This design was run with a modified .lib file in place of the original IHP SG13G2 PDK's. Gate delays, capacitances and power were changed (see the excerpt below), so these are not the results of the original IHP SG13G2. The PDK's .lef, .gds and wire RC files are unchanged.

`src/rtl/seven_seg_capture.sv`:
```
// Recovers a two-digit number from a multiplexed seven-segment bus.
// Filters each digit pattern for stability, decodes it and publishes complete frames.
module seven_seg_capture #(
   parameter int unsigned STABLE_CYCLES = 4
) (
   input  logic       clk,
   input  logic       resetn,
   input  logic [6:0] seg,
   input  logic [1:0] sel,
   input  logic       err_clr,
   output logic [3:0] ones,
   output logic [3:0] tens,
   output logic [6:0] value,
   output logic       valid,
   output logic       err
);

   localparam logic [3:0] STABLE = 4'(STABLE_CYCLES);

   typedef enum logic [1:0] {
      EMPTY,
      HAVE_ONES,
      HAVE_TENS
   } state_t;

   state_t     state;
   state_t     state_nxt;
   logic [8:0] key;
   logic [8:0] prev_key;
   logic [3:0] cnt;
   logic [3:0] cnt_nxt;
   logic       same;
   logic       hit;
   logic       onehot;
   logic       cap;
   logic       dec_ok;
   logic [3:0] dec_dig;
   logic       cap_ok;
   logic       cap_bad;
   logic       cap_ones;
   logic       cap_tens;
   logic [3:0] ones_nxt;
   logic [3:0] tens_nxt;
   logic [6:0] sum;
   logic       complete;

   assign key  = {sel, seg};
   assign same = (key == prev_key);

   always_comb begin
      cnt_nxt = 4'd1;
      if (same)
         cnt_nxt = (cnt == 4'd15) ? 4'd15 : cnt + 4'd1;
   end

   // Fire only on the edge the run first reaches the threshold, even when saturated.
   assign hit    = (cnt_nxt == STABLE) && !(same && (cnt == STABLE));
   assign onehot = (sel == 2'b01) || (sel == 2'b10);
   assign cap    = hit && onehot;

   always_comb begin
      dec_ok  = 1'b1;
      dec_dig = 4'd0;
      case (seg)
         7'h7E: dec_dig = 4'd0;
         7'h30: dec_dig = 4'd1;
         7'h6D: dec_dig = 4'd2;
         7'h79: dec_dig = 4'd3;
         7'h33: dec_dig = 4'd4;
         7'h5B: dec_dig = 4'd5;
         7'h5F: dec_dig = 4'd6;
         7'h70: dec_dig = 4'd7;
         7'h7F: dec_dig = 4'd8;
         7'h7B: dec_dig = 4'd9;
         default: dec_ok = 1'b0;
      endcase
   end

   assign cap_ok   = cap && dec_ok;
   assign cap_bad  = cap && !dec_ok;
   assign cap_ones = cap_ok && sel[0];
   assign cap_tens = cap_ok && sel[1];
   assign ones_nxt = cap_ones ? dec_dig : ones;
   assign tens_nxt = cap_tens ? dec_dig : tens;
   assign sum      = {tens_nxt, 3'b000} + 7'({tens_nxt, 1'b0}) + 7'(ones_nxt);

   always_comb begin
      state_nxt = state;
      complete  = 1'b0;
      unique case (state)
         EMPTY: begin
            if (cap_ones)
               state_nxt = HAVE_ONES;
            else if (cap_tens)
               state_nxt = HAVE_TENS;
         end
         HAVE_ONES: begin
            if (cap_tens) begin
               complete  = 1'b1;
               state_nxt = EMPTY;
            end
         end
         HAVE_TENS: begin
            if (cap_ones) begin
               complete  = 1'b1;
               state_nxt = EMPTY;
            end
         end
         default: state_nxt = EMPTY;
      endcase
   end

   always_ff @(posedge clk or negedge resetn) begin
      if (!resetn)
         state <= EMPTY;
      else
         state <= state_nxt;
   end

   always_ff @(posedge clk or negedge resetn) begin
      if (!resetn) begin
         prev_key <= '0;
         cnt      <= '0;
         ones     <= '0;
         tens     <= '0;
         value    <= '0;
         valid    <= 1'b0;
         err      <= 1'b0;
      end else begin
         prev_key <= key;
         cnt      <= cnt_nxt;
         ones     <= ones_nxt;
         tens     <= tens_nxt;
         valid    <= complete;
         if (complete)
            value <= sum;
         if (cap_bad)
            err <= 1'b1;
         else if (err_clr)
            err <= 1'b0;
      end
   end

endmodule

```
`config.mk`:
```
export PLATFORM = ihp-sg13g2
export DESIGN_NAME = seven_seg_capture
export DESIGN_NICKNAME = d
export VERILOG_FILES = /design/src/rtl/seven_seg_capture.sv
export SDC_FILE = /design/constraint.sdc
export NUM_CORES = 1
export LEC_CHECK = 0
export BUFFER_PORTS_ARGS = -buffer_cell sg13g2_buf_2
export CORE_MARGIN = 22
export CORE_UTILIZATION = 61
export CTS_CLUSTER_SIZE = 7
export DETAILED_ROUTE_END_ITERATION = 6
export LIB_FILES = /design/modified/sg13g2_stdcell_typ_1p20V_25C.lib
export PLACE_DENSITY = 0.84
export SETUP_SLACK_MARGIN = 0.3
export SLEW_MARGIN = 20
export SYNTH_ARGS = -nofsm -noshare
export SYNTH_HDL_FRONTEND = slang
export SYNTH_SLANG_ARGS = --single-unit
export TNS_END_PERCENT = 10
```
`constraint.sdc`:
```
create_clock -name clk -period 3.6 [get_ports clk]
set_clock_uncertainty 0.15 [all_clocks]
set_input_delay 0.54 -clock clk [delete_from_list [all_inputs] [get_ports clk]]
set_output_delay 0.54 -clock clk [all_outputs]
set_load 0.01 [all_outputs]
```
`ihp-sg13g2_excerpts/config.mk`:
```
# Excerpt of ihp-sg13g2/config.mk
# The design's config.mk overrides what is set with ?=.
export DONT_USE_CELLS += \
sg13g2_lgcp_1 \
sg13g2_sighold \
sg13g2_slgcp_1 \
sg13g2_dfrbp_2
export MIN_ROUTING_LAYER    ?= Metal2
export MAX_ROUTING_LAYER    ?= Metal5
```
`ihp-sg13g2_excerpts/tech.lef`:
```
# Excerpt of ihp-sg13g2/lef/sg13g2_tech.lef
LAYER Metal1
  TYPE ROUTING ;
  DIRECTION HORIZONTAL ;
  PITCH 0.42 ;
  WIDTH 0.16 ;
END Metal1
LAYER Metal2
  TYPE ROUTING ;
  DIRECTION VERTICAL ;
  PITCH 0.48 ;
  WIDTH 0.20 ;
END Metal2
LAYER Metal3
  TYPE ROUTING ;
  DIRECTION HORIZONTAL ;
  PITCH 0.42 ;
  WIDTH 0.20 ;
END Metal3
LAYER Metal4
  TYPE ROUTING ;
  DIRECTION VERTICAL ;
  PITCH 0.48 ;
  WIDTH 0.20 ;
END Metal4
LAYER Metal5
  TYPE ROUTING ;
  DIRECTION HORIZONTAL ;
  PITCH 0.42 ;
  WIDTH 0.20 ;
END Metal5
# Excerpt of ihp-sg13g2/lef/sg13g2_stdcell.lef
SITE CoreSite
  CLASS CORE ;
  SIZE 0.48 BY 3.78 ;
END CoreSite
```
`ihp-sg13g2_excerpts/setRC.tcl`:
```
# Excerpt of ihp-sg13g2/setRC.tcl
# Resistance in kohm and capacitance in pF, per um of wire. Final timing uses extracted values instead.
set_layer_rc -layer Metal2 -resistance 2.53519E-03 -capacitance 1.69121E-04
set_layer_rc -layer Metal3 -resistance 1.54329E-03 -capacitance 1.82832E-04
set_layer_rc -layer Metal4 -resistance 6.31424E-04 -capacitance 1.66454E-04
set_layer_rc -layer Metal5 -resistance 6.84051E-04 -capacitance 8.57431E-05
set_wire_rc -signal -resistance 2.07259E-03 -capacitance 1.73072E-04
set_wire_rc -clock -resistance 2.48603E-03 -capacitance 1.44812E-04
```
`ihp-sg13g2_excerpts/modified/cells.lib`:
```
/* Modified .lib (not the original IHP SG13G2 values) */
/* Excerpt of the modified library that the flow read. It holds, for a selection of cell families,
   the type with the most total area after synthesis of the first run. It also covers part of the
   worst setup path after synthesis of the first run. Some of that path's arcs have their delay
   table, with only the index points near the path's slews and loads. Of an arc's conditions, only
   those that set its delay on the path are kept. The other tables are samples, cut to their first
   index points. Other cells, attributes and tables are omitted. */
/* /design/modified/sg13g2_stdcell_typ_1p20V_25C.lib (modified) */
library (sg13g2_stdcell_typ_1p20V_25C) {
  delay_model : table_lookup;
  capacitive_load_unit (1,pf);
  leakage_power_unit : "1pW";
  time_unit : "1ns";
  voltage_unit : "1V";
  nom_voltage : 1.2;
  power_lut_template (POWER_7x7ds1) {
    variable_1 : input_transition_time;
    variable_2 : total_output_net_capacitance;
  }
  lu_table_template (TIMING_DELAY_7x7ds1) {
    variable_1 : input_net_transition;
    variable_2 : total_output_net_capacitance;
  }
  power_lut_template (passive_POWER_7x1ds1) {
    variable_1 : input_transition_time;
  }
  cell (sg13g2_a21oi_1) {
    area : 9.072;
    pin (Y) {
      direction : "output";
      function : "!((A1*A2)+B1)";
      max_capacitance : 0.3;
      timing () {
        related_pin : "A2";
        timing_sense : negative_unate;
        timing_type : combinational;
        cell_rise (TIMING_DELAY_7x7ds1) {
          index_1 ("0.0186, 0.0966, 0.174");
          index_2 ("0.001, 0.0234");
          values ( \
            "0.03022, 0.102548", \
            "0.0457185, 0.1208", \
            "0.0550748, 0.136112" \
          );
        }
      }
    }
    pin (A1) {
      direction : "input";
      capacitance : 0.0036167;
    }
    pin (A2) {
      direction : "input";
      capacitance : 0.00365939;
    }
    pin (B1) {
      direction : "input";
      capacitance : 0.00345395;
    }
  }
  cell (sg13g2_a221oi_1) {
    area : 14.5152;
    cell_leakage_power : 246.255;
    pin (Y) {
      direction : "output";
      function : "!((A1*A2)+(B1*B2)+C1)";
      max_capacitance : 0.3;
    }
    pin (A1) {
      direction : "input";
      capacitance : 0.00355986;
    }
    pin (A2) {
      direction : "input";
      capacitance : 0.00360296;
    }
    pin (B1) {
      direction : "input";
      capacitance : 0.00350944;
    }
    pin (B2) {
      direction : "input";
      capacitance : 0.00362471;
    }
    pin (C1) {
      direction : "input";
      capacitance : 0.00342708;
    }
  }
  cell (sg13g2_and2_1) {
    area : 9.072;
    cell_leakage_power : 189.902;
    pin (X) {
      direction : "output";
      function : "(A*B)";
      max_capacitance : 0.3;
      timing () {
        related_pin : "A";
        timing_sense : positive_unate;
        timing_type : combinational;
        cell_rise (TIMING_DELAY_7x7ds1) {
          index_1 ("0.0186, 0.0966, 0.174");
          index_2 ("0.001, 0.0234, 0.039");
          values ( \
            "0.0338117, 0.0688918, 0.0911804", \
            "0.0502285, 0.085805, 0.108055", \
            "0.0610016, 0.0969995, 0.119364" \
          );
        }
      }
    }
    pin (A) {
      direction : "input";
      capacitance : 0.00289852;
    }
    pin (B) {
      direction : "input";
      capacitance : 0.00289118;
    }
  }
  cell (sg13g2_buf_1) {
    area : 7.2576;
    cell_leakage_power : 118.039;
    pin (X) {
      direction : "output";
      function : "A";
      max_capacitance : 0.3;
      timing () {
        related_pin : "A";
        timing_sense : positive_unate;
        timing_type : combinational;
        cell_rise (TIMING_DELAY_7x7ds1) {
          index_1 ("0.0186, 0.0966");
          index_2 ("0.001, 0.0234");
          values ( \
            "0.0278325, 0.0645764", \
            "0.0464656, 0.0835677" \
          );
        }
      }
    }
    pin (A) {
      direction : "input";
      capacitance : 0.00233129;
    }
  }
  cell (sg13g2_dfrbpq_1) {
    area : 48.9888;
    cell_leakage_power : 382.887;
    pin (Q) {
      direction : "output";
      function : "IQ";
      max_capacitance : 0.3;
      timing () {
        related_pin : "CLK";
        timing_sense : non_unate;
        timing_type : rising_edge;
        cell_rise (TIMING_DELAY_7x7ds1) {
          index_1 ("0.0186, 0.0966");
          index_2 ("0.001, 0.0234, 0.039");
          values ( \
            "0.121923, 0.172814, 0.2066", \
            "0.151229, 0.202568, 0.236445" \
          );
        }
      }
    }
    pin (CLK) {
      direction : "input";
      capacitance : 0.00307434;
      internal_power () {
        rise_power (passive_POWER_7x1ds1) {
          index_1 ("0.0186, 0.0966, 0.174");
          values ( \
            "0.00740136, 0.00714254, 0.00716022" \
          );
        }
      }
    }
    pin (D) {
      direction : "input";
      capacitance : 0.00157578;
    }
    pin (RESET_B) {
      direction : "input";
      capacitance : 0.00564619;
    }
    ff (IQ,IQN) {
      clear : "RESET_B'";
      clocked_on : "CLK";
      next_state : "D";
    }
  }
  cell (sg13g2_inv_1) {
    area : 5.4432;
    cell_leakage_power : 62.3732;
    pin (Y) {
      direction : "output";
      function : "!(A)";
      max_capacitance : 0.3;
      timing () {
        related_pin : "A";
        timing_sense : negative_unate;
        timing_type : combinational;
        cell_rise (TIMING_DELAY_7x7ds1) {
          index_1 ("0.0186, 0.0966");
          index_2 ("0.001, 0.0234, 0.039");
          values ( \
            "0.0160405, 0.0662196, 0.0999469", \
            "0.0310701, 0.0993556, 0.134427" \
          );
        }
      }
    }
    pin (A) {
      direction : "input";
      capacitance : 0.00289612;
    }
  }
  cell (sg13g2_mux2_1) {
    area : 18.144;
    cell_leakage_power : 310.387;
    pin (X) {
      direction : "output";
      function : "(!S*A0)+(S*A1)";
      max_capacitance : 0.3;
      timing () {
        related_pin : "S";
        timing_sense : negative_unate;
        timing_type : combinational;
        when : "(A0 * !A1)";
        cell_fall (TIMING_DELAY_7x7ds1) {
          index_1 ("0.0186, 0.0966");
          index_2 ("0.001, 0.0234");
          values ( \
            "0.103955, 0.153513", \
            "0.128994, 0.178498" \
          );
        }
      }
      internal_power () {
        related_pin : "S";
        rise_power (POWER_7x7ds1) {
          index_1 ("0.0186, 0.0966, 0.174");
          index_2 ("0.001, 0.0234, 0.039");
          values ( \
            "0.00571837, 0.00595814, 0.00597547", \
            "0.00566082, 0.00588844, 0.00592523", \
            "0.00564116, 0.00582418, 0.00586299" \
          );
        }
      }
    }
    pin (A0) {
      direction : "input";
      capacitance : 0.00275274;
    }
    pin (A1) {
      direction : "input";
      capacitance : 0.00285576;
    }
    pin (S) {
      direction : "input";
      capacitance : 0.00499981;
    }
  }
  cell (sg13g2_nand4_1) {
    area : 10.8864;
    cell_leakage_power : 65.016;
    pin (Y) {
      direction : "output";
      function : "!(A*B*C*D)";
      max_capacitance : 0.3;
      timing () {
        related_pin : "B";
        timing_sense : negative_unate;
        timing_type : combinational;
        cell_fall (TIMING_DELAY_7x7ds1) {
          index_1 ("0.0186, 0.0966, 0.174");
          index_2 ("0.001, 0.0234, 0.039");
          values ( \
            "0.0669498, 0.234246, 0.34924", \
            "0.0912782, 0.264351, 0.379909", \
            "0.108604, 0.292899, 0.409307" \
          );
        }
      }
    }
    pin (A) {
      direction : "input";
      capacitance : 0.00301458;
    }
    pin (B) {
      direction : "input";
      capacitance : 0.00316086;
    }
    pin (C) {
      direction : "input";
      capacitance : 0.00318052;
    }
    pin (D) {
      direction : "input";
      capacitance : 0.00314931;
    }
  }
  cell (sg13g2_nor2_1) {
    area : 7.2576;
    cell_leakage_power : 70.485;
    pin (Y) {
      direction : "output";
      function : "!(A+B)";
      max_capacitance : 0.3;
    }
    pin (A) {
      direction : "input";
      capacitance : 0.00364882;
    }
    pin (B) {
      direction : "input";
      capacitance : 0.00350287;
    }
  }
  cell (sg13g2_nor3_2) {
    area : 16.3296;
    pin (Y) {
      direction : "output";
      function : "!(A+B+C)";
      max_capacitance : 0.6;
      timing () {
        related_pin : "A";
        timing_sense : negative_unate;
        timing_type : combinational;
        cell_rise (TIMING_DELAY_7x7ds1) {
          index_1 ("0.0186, 0.0966, 0.174");
          index_2 ("0.001, 0.0468");
          values ( \
            "0.0523653, 0.205885", \
            "0.0711678, 0.226403", \
            "0.0823312, 0.242706" \
          );
        }
      }
    }
    pin (A) {
      direction : "input";
      capacitance : 0.00691163;
    }
    pin (B) {
      direction : "input";
      capacitance : 0.00690216;
    }
    pin (C) {
      direction : "input";
      capacitance : 0.00668622;
    }
  }
  cell (sg13g2_o21ai_1) {
    area : 9.072;
    cell_leakage_power : 186.161;
    pin (Y) {
      direction : "output";
      function : "!((A1+A2)*B1)";
      max_capacitance : 0.3;
      timing () {
        related_pin : "A1";
        timing_sense : negative_unate;
        timing_type : combinational;
        cell_rise (TIMING_DELAY_7x7ds1) {
          index_1 ("0.0186, 0.0966");
          index_2 ("0.001, 0.0234, 0.039");
          values ( \
            "0.0340892, 0.11405, 0.168802", \
            "0.0486276, 0.130576, 0.185473" \
          );
        }
      }
    }
    pin (A1) {
      direction : "input";
      capacitance : 0.00354013;
    }
    pin (A2) {
      direction : "input";
      capacitance : 0.00350763;
    }
    pin (B1) {
      direction : "input";
      capacitance : 0.00337011;
    }
  }
  cell (sg13g2_or4_1) {
    area : 14.5152;
    cell_leakage_power : 124.109;
    pin (X) {
      direction : "output";
      function : "(A+B+C+D)";
      max_capacitance : 0.3;
      timing () {
        related_pin : "B";
        timing_sense : positive_unate;
        timing_type : combinational;
        cell_rise (TIMING_DELAY_7x7ds1) {
          index_1 ("0.0966, 0.174");
          index_2 ("0.001, 0.0234");
          values ( \
            "0.0951491, 0.155536", \
            "0.120085, 0.181519" \
          );
        }
      }
    }
    pin (A) {
      direction : "input";
      capacitance : 0.00284664;
    }
    pin (B) {
      direction : "input";
      capacitance : 0.00274687;
    }
    pin (C) {
      direction : "input";
      capacitance : 0.00271083;
    }
    pin (D) {
      direction : "input";
      capacitance : 0.00262052;
    }
  }
  cell (sg13g2_xor2_1) {
    area : 14.5152;
    cell_leakage_power : 136.765;
    pin (X) {
      direction : "output";
      function : "(A^B)";
      max_capacitance : 0.3;
      timing () {
        related_pin : "A";
        timing_sense : positive_unate;
        timing_type : combinational;
        when : "!B";
        cell_fall (TIMING_DELAY_7x7ds1) {
          index_1 ("0.0186, 0.0966");
          index_2 ("0.001, 0.0234");
          values ( \
            "0.0490879, 0.0835464", \
            "0.0652859, 0.100312" \
          );
        }
      }
      internal_power () {
        related_pin : "B";
        rise_power (POWER_7x7ds1) {
          index_1 ("0.0186, 0.0966, 0.174");
          index_2 ("0.001, 0.0234, 0.039");
          values ( \
            "0.00482401, 0.00453976, 0.00439281", \
            "0.00435092, 0.00431324, 0.00421829", \
            "0.00424526, 0.00425964, 0.00418996" \
          );
        }
      }
    }
    pin (A) {
      direction : "input";
      capacitance : 0.00689432;
    }
    pin (B) {
      direction : "input";
      capacitance : 0.00616273;
    }
  }
}
```
# results with the modified .lib
Cells and area after synthesis of the first run, for the excerpt's cell types --
Cells by type:
- dfrbpq_1 | number 32, area 1567.6 um2
- mux2_1 | number 9, area 163.3 um2
- xor2_1 | number 11, area 159.7 um2
- o21ai_1 | number 15, area 136.1 um2
- nand4_1 | number 9, area 98.0 um2
- nor2_1 | number 13, area 94.3 um2
- a221oi_1 | number 5, area 72.6 um2
- a21oi_1 | number 7, area 63.5 um2
- inv_1 | number 9, area 49.0 um2
- buf_1 | number 5, area 36.3 um2
- nor3_2 | number 2, area 32.7 um2
- and2_1 | number 3, area 27.2 um2
- or4_1 | number 1, area 14.5 um2
- other types (17) | number 70, area 712.9 um2
- total | number 191, area 3227.6 um2

Worst setup path after synthesis of the first run, arc by arc --
Ideal clock, no wire load.
Start of the path: path kind input port to flip-flop, arrival at the input port 0.5400 ns
Arcs:
- xor2_1 | arc A to X, edges fall to fall, slew at the input 0.0000 ns, fanout 2, output load 0.0106 pF, arc delay 0.0600 ns
- nor4_2 | arc A to Y, edges fall to rise, slew at the input 0.0458 ns, fanout 4, output load 0.0128 pF, arc delay 0.1432 ns
- nand4_1 | arc C to Y, edges rise to fall, slew at the input 0.1269 ns, fanout 4, output load 0.0155 pF, arc delay 0.2183 ns
- a21oi_2 | arc B1 to Y, edges fall to rise, slew at the input 0.1940 ns, fanout 4, output load 0.0202 pF, arc delay 0.0853 ns
- mux2_1 | arc S to X, edges rise to fall, slew at the input 0.0726 ns, fanout 1, output load 0.0061 pF, arc delay 0.1325 ns
- xnor2_1 | arc B to Y, edges fall to fall, slew at the input 0.0330 ns, fanout 2, output load 0.0103 pF, arc delay 0.0648 ns
- nor3_2 | arc A to Y, edges fall to rise, slew at the input 0.0461 ns, fanout 8, output load 0.0300 pF, arc delay 0.1568 ns
- or4_1 | arc B to X, edges rise to rise, slew at the input 0.1663 ns, fanout 1, output load 0.0033 pF, arc delay 0.1238 ns
- nand4_1 | arc B to Y, edges rise to fall, slew at the input 0.0271 ns, fanout 1, output load 0.0036 pF, arc delay 0.0891 ns
- a21oi_1 | arc A2 to Y, edges fall to rise, slew at the input 0.0750 ns, fanout 1, output load 0.0016 pF, arc delay 0.0433 ns
At the end point: arrival time 1.6571 ns, required time 3.3586 ns, slack 1.7015 ns

# results with the modified .lib
==> impl_summary.md, run 1 <==
Setup path
STA classifies the critical path endpoint as a flop. For this run, the slowest stage of the critical path takes 0.19 ns. The critical path goes through buf_2, nand2b_1, nor4_1, nand4_1, a21oi_1, mux2_1, xnor2_1, nor3_2, or4_1, nand4_1, a21oi_1. The path type of the worst setup path is in -> reg.

STA classifies the critical path startpoint as an input port. The critical-path maximum fanout is 8. The worst reg-to-reg path cell count is 10. For the worst setup path, the data required time is between 3 and 4 ns.

The worst endpoint data arrival time is 1.88 ns. On the critical path, the stage with the largest delay is an instance of nor3_2.

Placed design
The number of input and output port buffers inserted is 28. The placer's final routability congestion estimate is 0.5232. Once detailed placement completed, the half-perimeter wirelength came to between 4 and 5 mm.

The worst slack at placement is 1.506 ns. In this run the cell area measured after placement is ~3500 um^2.

Timing
Setup repair after global routing left no endpoint under its margin. For the final routed database, the setup TNS stands at 0 ns. The transition time of the tightest slew-check pin is ~0.23 ns.

The minimum period implied by the final worst setup slack is around 2.0 ns. The share of the cycle needed by the critical path after routing is a little under three fifths. The top achievable clock speed is 498.8 MHz. Hold timing on the final database bottoms out at a slack of between 0.06 and 0.07 ns. The number of max-fanout violations in the final report is 0. The setup violation total in the final timing report is 0. The number of pins with negative max-slew slack in the final report came to 0.

The number of hold violations in the final report is 0. Headroom to the max-slew limit came out at about nine tenths. Once routing completed, OpenROAD measured the worst setup slack at about 1.6 ns.

Clock tree
The latest clock arrival within the worst-skew pair is roughly 0.12 ns. The H-tree was split into 3 levels. The clock sink count is 32.

The number of gates resized after cts is 0. The number of hold buffers added after cts is 0. The post-CTS repair timing setup buffer count is 0. After clock tree synthesis, the clock-pin slew on the worst setup and hold paths is 0.02 ns. The root buffer cell chosen for the clock tree is buf_4.

The number of buffers created by CTS is 9. The clock tree from TritonCTS is done. In this run the deepest clock path goes through 2 buffers.

Floorplan
The well tap count is 0. The total number of placement rows is 19. The horizontal die dimension is about 120 um. Once the floorplan was initialized, standard cells occupied 62.01% of the core. The overall die area is between 10,000 and 15,000 um^2. The boundary pin count is 29. The core box area is between 5000 and 6000 um^2.

The overall die height is 116.7 um.

GRT
The global-route total usage across every layer is ~6.4%. The number of antenna violations at the first check in global routing was 0. The number of global-route vias before repair was 1,566.

The global-route wire length before repair is about 9.6 mm. Summed over all layers, the global routing overflow is 0. Entering global routing, the biggest net connects 9 pins.

Pwr
The switching component of the power is 110.6 uW. Per report_power, the sequential group accounts for roughly 65% of the total. The power share of the combinational group is about 6.6%. The total power of the final layout is roughly 500 uW. The clock power share is between 20 and 30%. The worst-case IR drop observed on VDD is between 0.0007 and 0.0008 V. Cell internal power was estimated by the tool at roughly 390 uW. The power per unit of standard cell area is 137.2 nW/um^2.

The analysis attributes to cell leakage a power of about 110 nW. The fraction of power spent switching nets is between 20 and 25%.

Synth
After synthesis the cells add up to between 3000 and 4000 um^2. The number of different library cells used by synthesis comes to 30. The share of the yosys chip area belonging to registers is approximately half. The post-synth net total is roughly 200. The top-area cell type share of the netlist area is approximately half.

The warning count from the yosys run is 1. In the synthesized netlist, the number of instances is about 190. The post-synthesis cell type with the largest combined area is dfrbpq_1. The mean cell area of the mapped netlist is approximately 17 um^2. The register bit total from synthesis is 32. By area the synthesized netlist is led by dfrbpq_1 49%, mux2_1 5.1%, xor2_1 4.9%, o21ai_1 4.2%, xnor2_1 3.1%.

Drt
The routed design has a little under 6 mm of wire. For this block, the initial DRC count from the detailed router was about 110. The routed length per instance is 25.60 um.

The routed via count is 1,505. Summed over all nets, wire length on Metal3 after detailed routing comes to 2.593 mm. For this run, the detailed router's first-pass iteration total came to 4. For this run, design rule violations remaining after detail routing come to 0. The count of nets left with antenna violations after detail routing is 0.

The routed design uses ~240 um of Metal4 wire. The ratio of routed vias to standard cells is between 6 and 7. The wire length on Metal2 is about 3.1 mm.

Run
The max capacitance violation total is 0.

Final layout
From synthesis to final layout, the design area changed by 12.70%. The final layout net count is roughly 250. The number of antenna diodes in the final layout is 0. The cell area after layout is 3638 um^2. Of the cells placed in the final design, the portion with a size suffix greater than 1 is 19.40%.

Worst hold path
The worst hold path was traced through 2 stages. The tightest min-delay check is of the reg -> reg type.

Outcome
The run finished with clean final reports.
-- registers in the layout (all words and copies together), names as in the netlist --
signal	count
cnt	4
err	1
ones	4
prev_key	9
state	2
tens	4
valid	1
value	7
-- through the flow --
step | utilization, % | std cells
6_report | 69.88 | 232
5_1_grt | 69.88 | 232
4_1_cts | 69.88 | 232
3_5_place_dp | 67.38 | 223
3_3_place_gp | 67.38 | 223
2_1_floorplan | - | 191
-- routing by layer --
metal / vias up / global-route usage, % / part of all wire (%)
Metal1: 780 / - / -
Metal2: 675 / 16.24 / 52
Metal3: 50 / 9.857 / 44
Metal4: 0 / 0.1739 / 4.1
Metal5: - / 0 / 0
-- cell usage after synthesis --
| cell type | instances |
|---|---|
| a21o_1 | 1 |
| a21oi_1 | 7 |
| a21oi_2 | 1 |
| a221oi_1 | 5 |
| a22oi_1 | 5 |
| and2_1 | 3 |
| and3_1 | 1 |
| buf_1 | 5 |
| buf_2 | 2 |
| dfrbpq_1 | 32 |
| inv_1 | 9 |
| inv_2 | 1 |
| mux2_1 | 9 |
| mux2_2 | 1 |
| nand2_1 | 13 |
| nand2_2 | 1 |
| nand2b_1 | 10 |
| nand3_1 | 4 |
| nand4_1 | 9 |
| nor2_1 | 13 |
| nor2b_1 | 9 |
| nor3_1 | 8 |
| nor3_2 | 2 |
| nor4_1 | 3 |
| nor4_2 | 2 |
| o21ai_1 | 15 |
| or2_1 | 1 |
| or4_1 | 1 |
| xnor2_1 | 7 |
| xor2_1 | 11 |
-- area by class of cell --
type,count,area [um^2]
flip-flops and latches,32,1568
fillers,246,1568
multi-input cells,142,1550
repair buffers,39,333.9
clock buffers,9,130.6
inverters,10,56.25
-- cells in the final DEF (no fill, tap or decap), types with 10 or more instances in the layout --
cell type	netlist	routed
nor2_1	13	13
nand2b_1	10	10
xor2_1	11	11
nand2_1	13	13
dfrbpq_1	32	32
buf_1	5	11
o21ai_1	15	15
buf_2	2	28
-- power groups by stage --
stage	sequential, mW	combinational [mW]	clock (mW)
floorplan	0.324	0.0162	0
global placement	0.324	0.0303	0
detailed placement	0.324	0.0323	0
CTS	0.323	0.0326	0.147
global route	0.323	0.0359	0.161
finish	0.323	0.0327	0.144
-- worst paths after layout --
path	start	slack [ns]	to
setup / recovery	sel[1]	1.60	value[5]
hold / removal	value[1]	0.06	value[1]
setup reg to reg	cnt[1]	1.90	value[5]
hold reg to reg	value[1]	0.06	value[1]
max in group asynchronous	resetn	2.55	cnt[3]
min in group asynchronous	resetn	0.39	tens[3]
-- worst max-delay path, delay by kind of cell --
kind | cells | cell delay (ns)
XOR/XNOR | 1 | 0.08
buffers and inverters | 1 | 0.05
multiplexers | 1 | 0.18
AND/OR/NAND/NOR | 6 | 0.87
AO/OA/AOI/OAI | 2 | 0.17
-- logic make-up (layout without fill, tap and decap cells) --
family / count (synthesis) / in the layout / share of synthesized area [%]
multiplexers: 10 / 10 / 5.678
XOR/XNOR: 18 / 18 / 8.095
AO/OA/AOI/OAI: 34 / 34 / 10.96
AND/OR/NAND/NOR: 80 / 80 / 23.27
flip-flops: 32 / 32 / 48.57
buffers and inverters: 17 / 58 / 3.429
(Power assumes the default switching activity.)
==> run 2, diff against run 1 <==
CORE_ASPECT_RATIO = 0.7   (was default)
CORE_UTILIZATION = 51   (was 61)
PLACE_DENSITY = 0.75   (was 0.84)
clock period = 1.75 ns   (was 3.6 ns; I/O delays follow)
# results with the modified .lib
==> run 2 against run 1 <==
Compared with the run above: non-clock buffer count rose by 42; first-iteration DRC count is 29% lower; via count increased by 11%; die area rose by 13%; power increased by 110%; sequential share of layout area fell by 4.6 points; flip-flop and latch count unchanged; count of clock-buffer cells in the layout is the same; critical path depth grew 3; utilization down 2.8 points; critical path type unchanged; largest cell class is now multi-input combinational cells; highest routed layer is now Metal5.
==> impl_summary.md, run 2 (synthesized netlist as in run 1, its figures left out) <==
Outcome
Result of the run: finished, final reports clean (unchanged).

Setup path
The path type of the worst setup path is in -> reg (unchanged). The slowest cell on the critical path is or4_1 (was nor3_2). Among the stages of the critical path, the cell type that occurs most often is buf_2. The worst endpoint required time came to 1.62 ns (was 3.47 ns).

The sort of element at the start of the critical path was an input port (unchanged). The type of destination of the critical path is a flop (unchanged). The largest incremental delay on the critical path came to 0.18 ns (was 0.19 ns). The critical-path maximum fanout is 7 (was 8). The worst endpoint data arrival time is 1.39 ns (was 1.88 ns). Cell breakdown of the critical path: buf_2, buf_1, nand4_1, a21oi_1, a221oi_1, buf_2, a21oi_2, mux2_2, a22oi_1, nor3_2, buf_2, or4_1, nand4_1, a21oi_1 (was buf_2, nand2b_1, nor4_1, nand4_1, a21oi_1, mux2_1, xnor2_1, nor3_2, or4_1, nand4_1, a21oi_1).

Final layout
The number of flip-flops in the largest register is 9 (unchanged). The top register by number of flip-flops is prev_key (unchanged). The most common cell after layout, fill and taps aside is buf_1 (was dfrbpq_1). The final standard cell count with taps included and fillers excluded was 274 (was 232). The final layout net count is 288 (was 246).

The number of fill cells came to 287 (was 246). Largest registers in the final layout: prev_key (9), value (7) (unchanged). Commonest cells after routing, fill and taps aside: 45 x buf_1, 32 x dfrbpq_1, 32 x buf_2 (was 32 x dfrbpq_1, 28 x buf_2, 15 x o21ai_1). The total inserted antenna cells was 0 (unchanged). The core occupancy in the finished layout was 67.06% (was 69.88%). The share of layout cells above drive strength 1 came to 23.36% (was 19.40%). The layout-stage area growth over the synthesis result is 26.25% (was 12.70%).

Drt
The detailed-routing iteration count for the pre-antenna-repair pass came to 4 (unchanged). The ratio of routed vias to standard cells is 6.117 (was 6.487). The routed via count is 1,676 (was 1,505).

The routed length per instance is 23.67 um (was 25.60 um). The total detailed-routing wirelength is 6.486 mm (was 5.940 mm). The total DRC errors in the routed layout is 0 (unchanged).

The violation count after the first detailed-routing iteration was 76 (was 107). The count of nets left with antenna violations after detail routing is 0 (unchanged).

Pwr
The fraction of power spent switching nets is 22.35% (was 22.16%). The power share of the sequential group is 63.8% (was 64.6%). The power share of the combinational group came to 7.8% (was 6.6%). The standby leakage power is 143.1 nW (was 110.7 nW). The largest voltage drop on the vdd net was 0.002711 V (was 0.0007915 V).

The power per unit of standard cell area is 255.0 nW/um^2 (was 137.2 nW/um^2). The switching component of the power is 232.3 uW (was 110.6 uW). The clock power share is 28.4% (was 28.8%). The cell internal power dissipation is 806.8 uW (was 388.4 uW).

Clock tree
The post-CTS clock slew at the launch and capture registers of the worst setup and hold paths came to 0.02 ns (about the same). The clock sink count is 32 (unchanged). The clock tree from TritonCTS is done (unchanged). The maximum number of buffers from clock root to sink is 2 (unchanged).

The root buffer cell is buf_4 (unchanged). The number of levels the H-tree was split into is 3 (unchanged). The number of buffers created by CTS came to 9 (unchanged). The latest clock arrival within the worst-skew pair is 0.11 ns (was 0.12 ns).

Timing
The transition time of the tightest slew-check pin was 0.1610 ns (was 0.2341 ns). The share of the cycle needed by the critical path after routing is ~87%. The number of max-fanout violations in the final report is 0 (unchanged). The number of hold violations in the final report is 0 (unchanged). The number of pins with negative max-slew slack in the final report was 0 (unchanged). The setup violation total in the final timing report came to 0 (unchanged). Setup repair after global routing missed its margin: yes (was no). The worst slew slack as a fraction of its limit is 93.58% (was 90.66%).

Counting I/O delays and the setup requirement, the final critical path takes approximately 1.5 ns. The summed negative setup slack over all endpoints is 0 ns (unchanged). The top achievable clock speed is 658.7 MHz.

GRT
The number of antenna violations at the first check in global routing came to 0 (unchanged). The number of global-route vias before repair is 1,626 (was 1,566). The global-route wire length before repair was 9.655 mm (was 9.648 mm). The total congestion overflow is 0 (unchanged). The global-route total usage across every layer is 5.645% (was 6.360%).

The pin count of the biggest net entering global routing is 9 (unchanged).

Placed design
The placer's final routability congestion estimate is 0.5221 (was 0.5232). The total instance count after detailed placement is 229 (was 223). The post-DP HPWL was 4.456 mm (was 4.609 mm). The number of input and output port buffers inserted came to 28 (unchanged).

Floorplan
The horizontal die dimension is 139.1 um (was 116.7 um). The core box area is 6076 um^2 (was 5206 um^2). The effective utilization at floorplan is 53.12% (was 62.01%).

The well tap count was 0 (unchanged). The total number of placement rows is 17 (was 19). The overall die area is 15,380 um^2 (was 13,630 um^2). The overall die height came to 110.6 um (was 116.7 um). The boundary pin count was 29 (unchanged).

Worst hold path
The class of the tightest hold or removal check is reg -> reg (unchanged).

Run
The max capacitance violation total is 0 (unchanged).
## run 2: worst max-delay path, delay by kind of cell
kind,cells,cell delay (ns)
simple gates,4,0.43
compound gates,5,0.29
mux,1,0.15
buf+inv,4,0.24
## run 2: area by class of cell
cell class,instances,area [um^2],share of cell area [%]
multi-input combinational,142,1604,39.36
timing repair buffer,81,714.9,17.54
inverter,10,58.06,1.425
sequential,32,1568,38.47
clock buffer,9,130.6,3.206
## run 2: metal layers
layer	GRT usage, %	part of all wire, %	up-vias	wire, um
Metal1	-	-	860	-
Metal2	12.89	48	761	3113
Metal3	10.02	47	52	3072
Metal4	0	4.4	3	283
Metal5	0	0.25	-	16
## run 2: power by group through the flow
stage | clock network (mW) | logic, mW | registers (mW)
final | 0.295 | 0.0813 | 0.663
after global routing | 0.326 | 0.0904 | 0.664
after CTS | 0.300 | 0.0703 | 0.663
after detailed placement | 0 | 0.0664 | 0.667
after global placement | 0 | 0.0652 | 0.667
after floorplan | 0 | 0.0337 | 0.667
## run 2: worst paths after layout
kind,depth (start not counted),end,slack [ns],start
hold reg to reg,2,value[4],0.06,value[4]
max in group asynchronous,3,prev_key[7],1.00,resetn
setup reg to reg,13,value[5],0.27,cnt[0]
hold / removal,2,value[4],0.06,value[4]
setup / recovery,14,value[5],0.23,seg[3]
min in group asynchronous,1,tens[0],0.16,resetn
## run 2: what timing repair did
action / CTS / global route
hold buffers: 0 / 0
pin swaps: 7 / 17
resized for setup: 6 / 11
setup buffers: 19 / 17
setup endpoints to repair: 4 / 5
## run 2: through the flow
step | instance area (um^2) | total power [mW] | hold WS [ns] | worst slack (ns)
floorplan | 3233 | 0.7005 | 0.04661 | 0.2013
global placement | 3551 | 0.7320 | 0.05338 | 0.1343
detailed placement | 3551 | 0.7333 | 0.05727 | 0.07090
CTS | 3865 | 1.033 | 0.06176 | 0.3001
global route | 4075 | 1.080 | 0.06235 | 0.1607
finish | 4075 | 1.039 | 0.05982 | 0.2318
==> run 3, diff against run 2 <==
BUFFER_PORTS_ARGS = -buffer_cell sg13g2_buf_4   (was -buffer_cell sg13g2_buf_2)
# results with the modified .lib
==> run 3 against run 2 <==
Compared with the run above: flip-flop and latch count did not move; routed wire length rose by 2.7%; utilization rose by 0.81 points; sequential share of layout area fell by 0.46 points; critical path depth did not move; die area did not move; design area rose by 1.2%; hold slack improved by 0.0037 ns; count of clock-buffer cells in the layout did not move; register-to-register slack improved by 0.08 ns; combinational power fell by 3.6%; non-clock buffer count fell by 7; critical endpoint unchanged; largest cell class unchanged; highest routed layer is now Metal4.
==> impl_summary.md, run 3 (synthesized netlist as in run 1, its figures left out) <==
Outcome
Result of the run: finished, final reports clean (unchanged).

Floorplan
The overall die area is 15,380 um^2 (unchanged). The total number of placement rows came to 17 (unchanged). The well tap count is 0 (unchanged). The horizontal die dimension came to 139.1 um (unchanged).

The overall die height is 110.6 um (unchanged). The effective utilization at floorplan was 53.12% (unchanged). The boundary pin count was 29 (unchanged). The core box area is 6076 um^2 (unchanged).

Setup path
The worst endpoint required time came to 1.63 ns (was 1.62 ns). The slowest cell on the critical path is nor4_2 (was or4_1). The worst reg-to-reg path cell count was 13 (unchanged). The end of the worst register-to-register path is value[5] (unchanged). Cell breakdown of the critical path: buf_4, xor2_1, nor4_2, nand4_1, buf_1, a21oi_2, buf_1, mux2_1, buf_1, nor2b_1, nor3_1, o21ai_1, a221oi_1, a21oi_1 (was buf_2, buf_1, nand4_1, a21oi_1, a221oi_1, buf_2, a21oi_2, mux2_2, a22oi_1, nor3_2, buf_2, or4_1, nand4_1, a21oi_1). The path type of the worst setup path is in -> reg (unchanged).

The critical-path maximum fanout came to 7 (unchanged). The count of cell instances traversed by the critical path was 14 (unchanged). The cell with the most instances on the worst path is buf_1 (was buf_2). The buffering stage count on the worst path with inverters included is 4 (unchanged).

The worst endpoint data arrival time is 1.33 ns (was 1.39 ns). The largest incremental delay on the critical path is 0.15 ns (was 0.18 ns). The startpoint of the lowest-slack register-to-register path is cnt[0] (unchanged). The type of destination of the critical path was a flop (unchanged). The cell family with the largest share of critical-path delay is simple AND/OR/NAND/NOR gates (unchanged). The register-to-register setup slack was 0.35 ns (was 0.27 ns).

The sort of element at the start of the critical path is an input port (unchanged).

Timing
The summed negative setup slack over all endpoints came to 0 ns (unchanged). The setup violation total in the final timing report came to 0 (unchanged). The transition time of the tightest slew-check pin is 0.1511 ns (was 0.1610 ns).

The worst slew slack as a fraction of its limit is 93.98% (was 93.58%). The number of max-fanout violations in the final report was 0 (unchanged). The minimum period implied by the final worst setup slack was 1.451 ns (was 1.518 ns).

The setup slack of the critical path after layout was 0.2989 ns (was 0.2318 ns). The share of the cycle needed by the critical path after routing is 82.92% (was 86.75%). Setup repair after global routing missed its margin: yes (unchanged).

The top achievable clock speed was 689.1 MHz (was 658.7 MHz). The worst hold-check slack was 0.06352 ns (was 0.05982 ns). The number of hold violations in the final report is 0 (unchanged). The number of pins with negative max-slew slack in the final report is 0 (unchanged).

Clock tree
The clock tree from TritonCTS is done (unchanged). The post-CTS clock slew at the launch and capture registers of the worst setup and hold paths is 0.02 ns (about the same). The number of hold buffers added after cts is 0 (unchanged). The number of buffers created by CTS is 9 (unchanged). The latest clock arrival within the worst-skew pair was 0.12 ns (was 0.11 ns). The number of levels the H-tree was split into is 3 (unchanged). The maximum number of buffers from clock root to sink is 2 (unchanged). The root buffer cell is buf_4 (unchanged). The clock sink count came to 32 (unchanged).

Pwr
The standby leakage power is 140.7 nW (was 143.1 nW). The largest voltage drop on the vdd net is 0.001436 V (was 0.002711 V). The total power of the final layout is 1.041 mW (was 1.039 mW). The power per unit of standard cell area is 252.5 nW/um^2 (was 255.0 nW/um^2).

Drt
The count of nets left with antenna violations after detail routing is 0 (unchanged). The violation count after the first detailed-routing iteration was 162 (was 76). The total DRC errors in the routed layout came to 0 (unchanged). The detailed-routing iteration count for the pre-antenna-repair pass is 4 (unchanged). The routed length per instance is 24.94 um (was 23.67 um). The total detailed-routing wirelength was 6.660 mm (was 6.486 mm). The routed via count is 1,689 (was 1,676).

The ratio of routed vias to standard cells was 6.326 (was 6.117).

Worst hold path
The number of instances on the worst hold path was 1 (was 2). The class of the tightest hold or removal check is in -> reg (was reg -> reg). The source of the worst hold timing path is sel[0] (was value[4]). The endpoint of the worst hold-timing path is prev_key[7] (was value[4]).

Final layout
The share of layout cells above drive strength 1 is 23.22% (was 23.36%). The total inserted antenna cells is 0 (unchanged). The layout-stage area growth over the synthesis result is 27.77% (was 26.25%). The number of flip-flops in the largest register is 9 (unchanged).

Commonest cells after routing, fill and taps aside: 40 x buf_1, 37 x buf_4, 32 x dfrbpq_1 (was 45 x buf_1, 32 x dfrbpq_1, 32 x buf_2). The register area is 1568 um^2 (unchanged). The number of fill cells is 290 (was 287). The most common cell after layout, fill and taps aside is buf_1 (unchanged). The cell area after layout came to 4124 um^2 (was 4075 um^2). The top register by number of flip-flops is prev_key (unchanged).

The multi-input gate area in the final layout is 1618 um^2 (was 1604 um^2). Largest registers in the final layout: prev_key (9), value (7) (unchanged). The final layout net count is 281 (was 288).

GRT
The Metal3 demand-to-capacity share in global routing is 10.24% (was 10.02%). The total congestion overflow is 0 (unchanged). The most congested layer reported by global routing is Metal2 (unchanged). The global routing usage on Metal2 was 14.26% (was 12.89%). The pin count of the biggest net entering global routing is 9 (unchanged). The number of antenna violations at the first check in global routing is 0 (unchanged). The global-route wire length before repair is 10.27 mm (was 9.655 mm). The number of global-route vias before repair is 1,662 (was 1,626). The Metal4 routing resource usage after global routing was 0% (unchanged). The global-route total usage across every layer came to 6.006% (was 5.645%).

Placed design
The placer's final routability congestion estimate is 0.5220 (was 0.5221). The worst slack at placement is 0.07355 ns (was 0.07090 ns). The post-DP HPWL is 4.705 mm (was 4.456 mm). The number of input and output port buffers inserted came to 28 (unchanged). The total cell area at the placement stage is 3689 um^2 (was 3551 um^2).

Run
The max capacitance violation total is 0 (unchanged).
## run 3: changes by cell type in the layout (fill, tap and decap cells not counted), sizes merged
cell  previous run  this run
buf             90        83
## run 3: what timing repair did
action / 4_1_cts / 5_1_grt
pin swaps: 8 / 13
gates resized for setup: 3 / 11
endpoints found under the setup margin: 4 / 7
setup buffers: 12 / 19
gates cloned: 0 / 0
## run 3: routing by layer
metal   vias to the layer above  part of all wire (%)  wire (um)
Metal1                      849                     -          -
Metal2                      772                    50       3319
Metal3                       68                    46       3082
Metal5                        -                     0          0
Metal4                        0                   3.9        258
## run 3: how the worst max path moves through the flow
stage / endpoint / start
after floorplan: value[5] / seg[2]
after global placement: value[5] / seg[1]
after detailed placement: value[5] / seg[0]
after CTS: value[5] / seg[2]
after global routing: value[5] / seg[2]
final: value[5] / seg[2]
## run 3: worst register-to-register path, stage by stage (launching register included)
cell,delay [ns]
dfrbpq_1,0.16
nand2_2,0.09
nor4_2,0.11
nand4_1,0.12
buf_1,0.06
a21oi_2,0.07
buf_1,0.05
mux2_1,0.15
buf_1,0.08
nor2b_1,0.07
nor3_1,0.09
o21ai_1,0.03
a221oi_1,0.06
a21oi_1,0.03
## run 3: metrics by stage
stage | util [%] | instances
floorplan | - | 191
global placement | 60.70 | 227
detailed placement | 60.70 | 227
CTS | 64.74 | 248
global route | 67.87 | 267
finish | 67.87 | 267
## run 3: area by class of cell
type | instances | share of cell area, %
Timing Repair Buffer | 74 | 18.21
Clock buffer | 9 | 3.168
Sequential cell | 32 | 38.01
Inverter | 10 | 1.364
Multi-Input combinational cell | 142 | 39.24
## run 3: report_power, final
group          switching, mW  internal, mW
Clock                  0.179         0.121
Sequential           0.00291         0.660
Combinational         0.0545        0.0239
